$ cat src/rtl/imem_fetch_port.sv
// Instruction memory with valid/ready fetch channel, LAT-stage response pipe.
// Optional per-word even parity: define IMEM_PARITY_EN.
module imem_fetch_port #(
  parameter int ADDR_W = 32,
  parameter int DATA_W = 32,
  parameter int DEPTH  = 64,
  parameter int LAT    = 1,
  parameter logic [DATA_W-1:0] RESET_WORD = 32'h00000013
) (
  input  logic              clk,
  input  logic              reset_n,
  input  logic              req_valid,
  output logic              req_ready,
  input  logic [ADDR_W-1:0] req_addr,
  output logic              rsp_valid,
  input  logic              rsp_ready,
  output logic [DATA_W-1:0] rsp_data,
  output logic [2:0]        rsp_fault,
  input  logic              wr_en,
  input  logic [ADDR_W-1:0] wr_addr,
  input  logic [DATA_W-1:0] wr_data
);

  localparam int IW = ADDR_W - 2;
  localparam int MW = (DEPTH > 1) ? $clog2(DEPTH) : 1;
  localparam logic [IW-1:0] LIM = IW'(DEPTH);

  if (LAT < 1 || LAT > 3) begin : g_lat_bad
    $error("imem_fetch_port: LAT must be in 1..3");
  end

  typedef struct packed {
    logic              v;
    logic [2:0]        f;
    logic [DATA_W-1:0] d;
  } stg_t;

  logic [DATA_W-1:0] mem [DEPTH];
  stg_t              stg [LAT];

  logic [IW-1:0]     ridx;
  logic [IW-1:0]     widx;
  logic [MW-1:0]     ra;
  logic [MW-1:0]     wa;
  logic              r_in;
  logic              w_in;
  logic              stall;
  logic              accept;
  logic              perr;
  logic [DATA_W-1:0] rd_word;
  logic [2:0]        f_new;
  logic [DATA_W-1:0] d_new;
  logic              unused_wr_lsb;

  assign unused_wr_lsb = ^wr_addr[1:0];

  assign ridx = req_addr[ADDR_W-1:2];
  assign widx = wr_addr[ADDR_W-1:2];
  assign ra   = ridx[MW-1:0];
  assign wa   = widx[MW-1:0];
  assign r_in = ridx < LIM;
  assign w_in = widx < LIM;

  assign stall     = rsp_valid & ~rsp_ready;
  assign req_ready = reset_n & ~wr_en & ~stall;
  assign accept    = req_valid & req_ready;

  assign rd_word = mem[ra];

`ifdef IMEM_PARITY_EN
  logic par_mem [DEPTH];

  always_ff @(posedge clk or negedge reset_n) begin
    if (!reset_n) begin
      for (int i = 0; i < DEPTH; i++) begin
        par_mem[i] <= ^RESET_WORD;
      end
    end else if (wr_en && w_in) begin
      par_mem[wa] <= ^wr_data;
    end
  end

  // Only meaningful when the word was really read.
  assign perr = r_in & ~|req_addr[1:0]
              & (par_mem[ra] != ^rd_word);
`else
  assign perr = 1'b0;
`endif

  always_comb begin
    f_new    = 3'b000;
    f_new[0] = |req_addr[1:0];
    f_new[1] = ~r_in;
    f_new[2] = perr;
    d_new    = rd_word;
    if (|f_new[1:0]) begin
      d_new = RESET_WORD;
    end
  end

  always_ff @(posedge clk or negedge reset_n) begin
    if (!reset_n) begin
      for (int i = 0; i < DEPTH; i++) begin
        mem[i] <= RESET_WORD;
      end
    end else if (wr_en && w_in) begin
      mem[wa] <= wr_data;
    end
  end

  always_ff @(posedge clk or negedge reset_n) begin
    if (!reset_n) begin
      for (int i = 0; i < LAT; i++) begin
        stg[i] <= '{1'b0, 3'b000, RESET_WORD};
      end
    end else if (!stall) begin
      stg[0].v <= accept;
      if (accept) begin
        stg[0].f <= f_new;
        stg[0].d <= d_new;
      end
      for (int i = 1; i < LAT; i++) begin
        stg[i] <= stg[i-1];
      end
    end
  end

  assign rsp_valid = stg[LAT-1].v;
  assign rsp_data  = stg[LAT-1].d;
  assign rsp_fault = stg[LAT-1].f;

endmodule
$ cat config.mk
export PLATFORM = ihp-sg13g2
export DESIGN_NAME = imem_fetch_port
export DESIGN_NICKNAME = d
export VERILOG_FILES = /design/src/rtl/imem_fetch_port.sv
export SDC_FILE = /design/constraint.sdc
export NUM_CORES = 2
export LEC_CHECK = 0
export ABC_CLOCK_PERIOD_IN_PS = 1500
export BUFFER_PORTS_ARGS = -buffer_cell sg13g2_buf_2
export CAP_MARGIN = 5
export CORE_MARGIN = 30
export CORE_UTILIZATION = 52
export CTS_CLUSTER_DIAMETER = 150
export DETAILED_ROUTE_END_ITERATION = 10
export PLACE_DENSITY = 0.74
export SETUP_SLACK_MARGIN = 0.3
export SLEW_MARGIN = 5
export SYNTH_ARGS = -nofsm -noshare
export SYNTH_HDL_FRONTEND = slang
export SYNTH_SLANG_ARGS = --single-unit
$ cat constraint.sdc
create_clock -name clk -period 1.5 [get_ports clk]
set_input_delay 0.3 -clock clk [delete_from_list [all_inputs] [get_ports clk]]
set_output_delay 0.3 -clock clk [all_outputs]
set_load 0.005 [all_outputs]
# Word-level counts from Yosys, hierarchy flattened
# Index checks and enable logic that the tools add are counted.
[classes] n_shift=0 mul=0 n_eq_ne=0 mux=7 n_addsub=0 reduce_logical=5 order_cmp=5 bitwise_logic=10 n_div=0
[ops] operator="bitwise mux 2048 bit" count=1
[ops] operator="binary-select mux 32 bit (select 6 bit)" count=1
[ops] operator="demux 32 bit (select 6 bit)" count=1
[ops] operator="2-to-1 mux 32 bit" count=4
[ops] operator="< comparator 30 x 7 -> 1 bit, second input constant" count=2
[ops] operator="greater-or-equal comparator 7 bit, second input constant" count=2
[ops] operator="NOT 6 -> 7 bit" count=2
[ops] operator="< comparator 7 x 1 -> 1 bit, second input constant" count=1
[ops] operator="AND 1 bit" count=4
[ops] operator="NOT 1 bit" count=4
[ops] operator="OR reduction 3 bit" count=1
[ops] operator="logical AND 1 bit" count=2
[ops] operator="AND reduction 2 bit" count=1
[ops] operator="OR reduction 2 bit" count=1
[totals] register_bits=2083 n_memories=0 input_bits=101 latch_bits=0 output_inout_bits=37 mem_bits_rw=0 romBits=0

# Logic depth before layout (Yosys ltp)
[depth] word_depth=6 depth_mapped=10 depth_no_buf=6

# Worst setup path after synthesis
# No wires, ideal clock.
[synth_path] kind="input-to-reg" start="input port wr_addr[28]" end="register mem[154] in the netlist's numbering" setup_time_ps=118 arrival_time_ps=1386 path_stages=10 slack_ps=-4 cell_sequence="nor4_2 and3_1 and4_1 buf_8 buf_16 buf_16 nand3_1 buf_8 buf_16 mux2_1"
[synth_via] elab_chain_cells=2
[synth_lines] element="from (decl)" line_no="20" text="input logic [ADDR_W-1:0] wr_addr,"
[synth_lines] element="< comparator 30 x 7 -> 1 bit" line_no="62" text="assign w_in = widx < LIM;"
[synth_lines] element="logical AND 1 bit" line_no="106" text="end else if (wr_en && w_in) begin"
[synth_lines] element="to (signal, indexed assignment)" line_no="107" text="mem[wa] <= wr_data;"
[synth_lines] element="to (decl)" line_no="38" text="logic [DATA_W-1:0] mem [DEPTH];"
# Every way passes these cells.
# A chain may end at the register's enable or synchronous reset.

# Worst setup path after layout
[layout_path] start="register stg (netlist bit rsp_valid)" end="register stg (netlist bit rsp_data[18])"
[layout_via] elab_chain_cells=5
[layout_lines] element="from (decl)" line_no="39" text="stg_t stg [LAT];"
[layout_lines] element="from (signal, indexed assignment)" line_no="114" text="stg[i] <= '{1'b0, 3'b000, RESET_WORD};"
[layout_lines] element="from (signal, indexed assignment)" line_no="123" text="stg[i] <= stg[i-1];"
[layout_lines] element="AND 1 bit (*)" line_no="64" text="assign stall = rsp_valid & ~rsp_ready;"
[layout_lines] element="NOT 1 bit (no line) (*)"
[layout_lines] element="AND 1 bit" line_no="65" text="assign req_ready = reset_n & ~wr_en & ~stall;"
[layout_lines] element="AND 1 bit" line_no="66" text="assign accept = req_valid & req_ready;"
[layout_lines] element="AND reduction 2 bit (no line) (*)"
# Mark *: on every way between the ends. The rest lies on a longest branch, timed or not.

==> qor.yml <==
clock_sinks: 2083
via_per_inst: 7.941
synth.distinct_cells: 33
cp-startpoint: "rsp_valid"
io_pins: 138
fmax_ghz: 0.6045
antenna_found_initial: 14
drc: 0
yosys.area_share.simple_pct: 2.514
hold_viol: 0
hpwlAfterDp_mm: 321.8
finalNetCount: 8082
grt_util_metal4_pct: 0.9770
wl_mm: 443.7
syn_inst: 6246
critPathTopFamily: "simple AND/OR/NAND/NOR gates"
drtIter0Drc: 4711
status: "complete, but fails checks"
place.gp.congestion: 0.5137
rsz0062_at_grt: "yes"
start_util_pct: 52.18
finalSetupViolCount: 109
area_growth_pct: 19.55
crit_path_max_fanout: 5
r2r-start: "rsp_valid"
antenna_left: 0
cap_viol_max_count: 0
end_kind: "register"
grt_pass1_wl_mm: 605.4
final_cell_mix: "dfrbpq_1 (2059), mux2_1 (1954), buf_1 (974), buf_16 (653), mux4_1 (569)"
postLayoutCoreUtil_pct: 62.39
synth-main-ff-cell: "dfrbpq_1"
gr-total-overflow: 0
peakVddDrop_v: 0.01509
cp_data_required_time_ns: 1.82
chipWidth_um: 651.3
clk_pin_slew_worst_paths_ns: 0.03
cts_made_buffers: 344
synth.area.mux_share_pct: 31.43
min_path_cells: 2
violations: "max-fanout violations, negative setup slack"
finClkSkew_ns: 0.01273
syn-cell-area_sq_um: 181800
cpPeakStageDelay_ns: 0.24
nWellTaps: 0
maxSlewViolCount: 0
drv_fanout: 1
grt_util_all_layers_pct: 12.71
worstPathArrival_ns: 1.97
synth_comb_area_leader: "multiplexers"
num_rows: 156
grt_pass1_vias: 65178
vias: 63574
first_pass_iters: 7
worstMarginPinSlew_ns: 0.3466
p_total_mw: 134.2
crit_chain: "nand2b_1 > buf_8 > and3_1 > buf_8 > nand4_1 > buf_2 > buf_8 > nor2_2 > buf_8 > nand4_1 > buf_4 > nand3_1"
start_kind: "register"
holdPathEnd: "mem[708]"
syn_area_per_cell_sq_um: 29.11
synth_compound_area_share_pct: 1.792
powerDensity_nw_per_um2: 617.2
placed_cell_area_sq_um: 193000
htree_num_levels: 6
synth_seq_cells: 2083
synth_nets: 6347
mostFrequentLayoutCell: "dfrbpq_1"
grt_use_metal2_pct: 29.78
grt_use_metal3_pct: 20.85
grt_busiest_layer: "Metal2"
critPathKind: "register to register"
die_h_um: 651.3
die_area_sq_um: 424200
timing.final.ws_setup_ns: -0.1544
cts-root-buf: "buf_16"
clk_latency_ns: 0.45
r2r_cells: 12
slew_headroom_pct: 86.18
yosysWarnings: 1
crit_buf_inv: 6
synth-seq-area-share_pct: 56.12
r2r-end: "rsp_data[18]"
cpMaxStageDelayCell: "nand4_1"
grt_start_max_net_pins: 17
regToRegSetupSlack_ns: -0.15
fin_crit_ns: 1.654
drive_above_1_share_pct: 19.80
cts_max_path_buffers: 4
worst_path_most_repeated_cell: "buf_8"
hold_path.class: "input port to register"
p_leak_nw: 10450
period_share_pct: 110.3
portBuffers: 134
final_area_sq_um: 217400
synthXorXnorAreaFrac_pct: 0
min_from: "wr_data[4]"
design.core.area_sq_um: 348400
wire_per_inst_um: 55.42
cts_tree: "done"
-- layer usage --
layer	wire, um	share of wire [%]
Metal5	1198	0.27
Metal4	26550	6.0
Metal3	197700	45
Metal2	218200	49
-- synthesized netlist by cell type, types with 5 or more instances --
master | count | area [sq um]
and2_1 | 16 | 145.2
o21ai_1 | 249 | 2259
nor4_1 | 15 | 163.3
buf_16 | 157 | 7122
nand3_1 | 106 | 961.6
nor2_1 | 18 | 130.6
nand4_1 | 15 | 163.3
mux2_1 | 1955 | 35470
nand2_1 | 259 | 1880
mux4_1 | 569 | 21680
nand2b_1 | 42 | 381.0
dfrbpq_1 | 2083 | 102000
a21o_1 | 8 | 101.6
buf_4 | 91 | 1321
buf_8 | 157 | 3703
or2_1 | 10 | 90.72
and4_1 | 6 | 87.09
and3_1 | 5 | 63.50
nor2b_1 | 11 | 99.79
a221oi_1 | 11 | 159.7
a21oi_1 | 30 | 272.2
nor3_1 | 22 | 199.6
buf_1 | 277 | 2010
inv_1 | 16 | 87.09
a22oi_1 | 43 | 466.5
buf_2 | 60 | 544.3
-- where the power goes --
group / total, mW / internal, mW / switching [mW]
logic: 5.46 / 2.70 / 2.76
clock network: 53.5 / 35.7 / 17.8
registers: 75.2 / 75.2 / 0.00363
-- sequential cells by signal, indices dropped and copies added (netlist names) --
register / count
rsp_valid: 1
rsp_fault: 2
mem: 2048
rsp_data: 32
-- stage by stage --
step | setup slack [ns] | instances | hold WS, ns | TNS, ns
6_report | -0.1544 | 8006 | 0.1453 | -3.581
5_1_grt | -0.2522 | 8005 | 0.01640 | -5.804
4_1_cts | -0.08867 | 7927 | 0.001158 | -0.4149
3_5_place_dp | -0.6476 | 7454 | 0.2759 | -787.48
3_3_place_gp | -0.6908 | 7450 | 0.2706 | -770.79
2_1_floorplan | 0.007883 | 6246 | 0.2601 | 0
-- timing repair --
| action | CTS | global route |
|---|---|---|
| setup buffers | 91 | 78 |
| gates resized for setup | 312 | 212 |
| setup endpoints to repair | 899 | 2297 |
| pin swaps | 38 | 18 |
| endpoints found under the hold margin | 27 | 0 |
| hold buffers | 12 | 0 |
-- final cells by class --
class,count,area (sq um)
tie,1,7.258
multi-input combinational,3404,65120
inverter,16,101.6
antenna,1,5.443
clock buffer,369,16690
timing repair buffer,2131,33350
clock inverter,1,10.89
fill,14270,131100
sequential,2083,102100
-- worst max path at each step --
stage / to / slack, ns / cells after the start
final: rsp_data[18] / -0.15 / 12
after global routing: rsp_data[18] / -0.25 / 12
after CTS: rsp_data[18] / -0.09 / 12
after detailed placement: rsp_data[10] / -0.65 / 11
after global placement: rsp_data[10] / -0.69 / 11
after floorplan: mem[1832] / 0.008 / 10
-- cell families after synthesis --
family                 Yosys count
muxes                         2524
DFF                           2083
buffers and inverters          758
and+or+nand+nor                539
AOI/OAI and AO/OA              341
other                            1
Note: power is estimated with default switching activity, not from simulation.
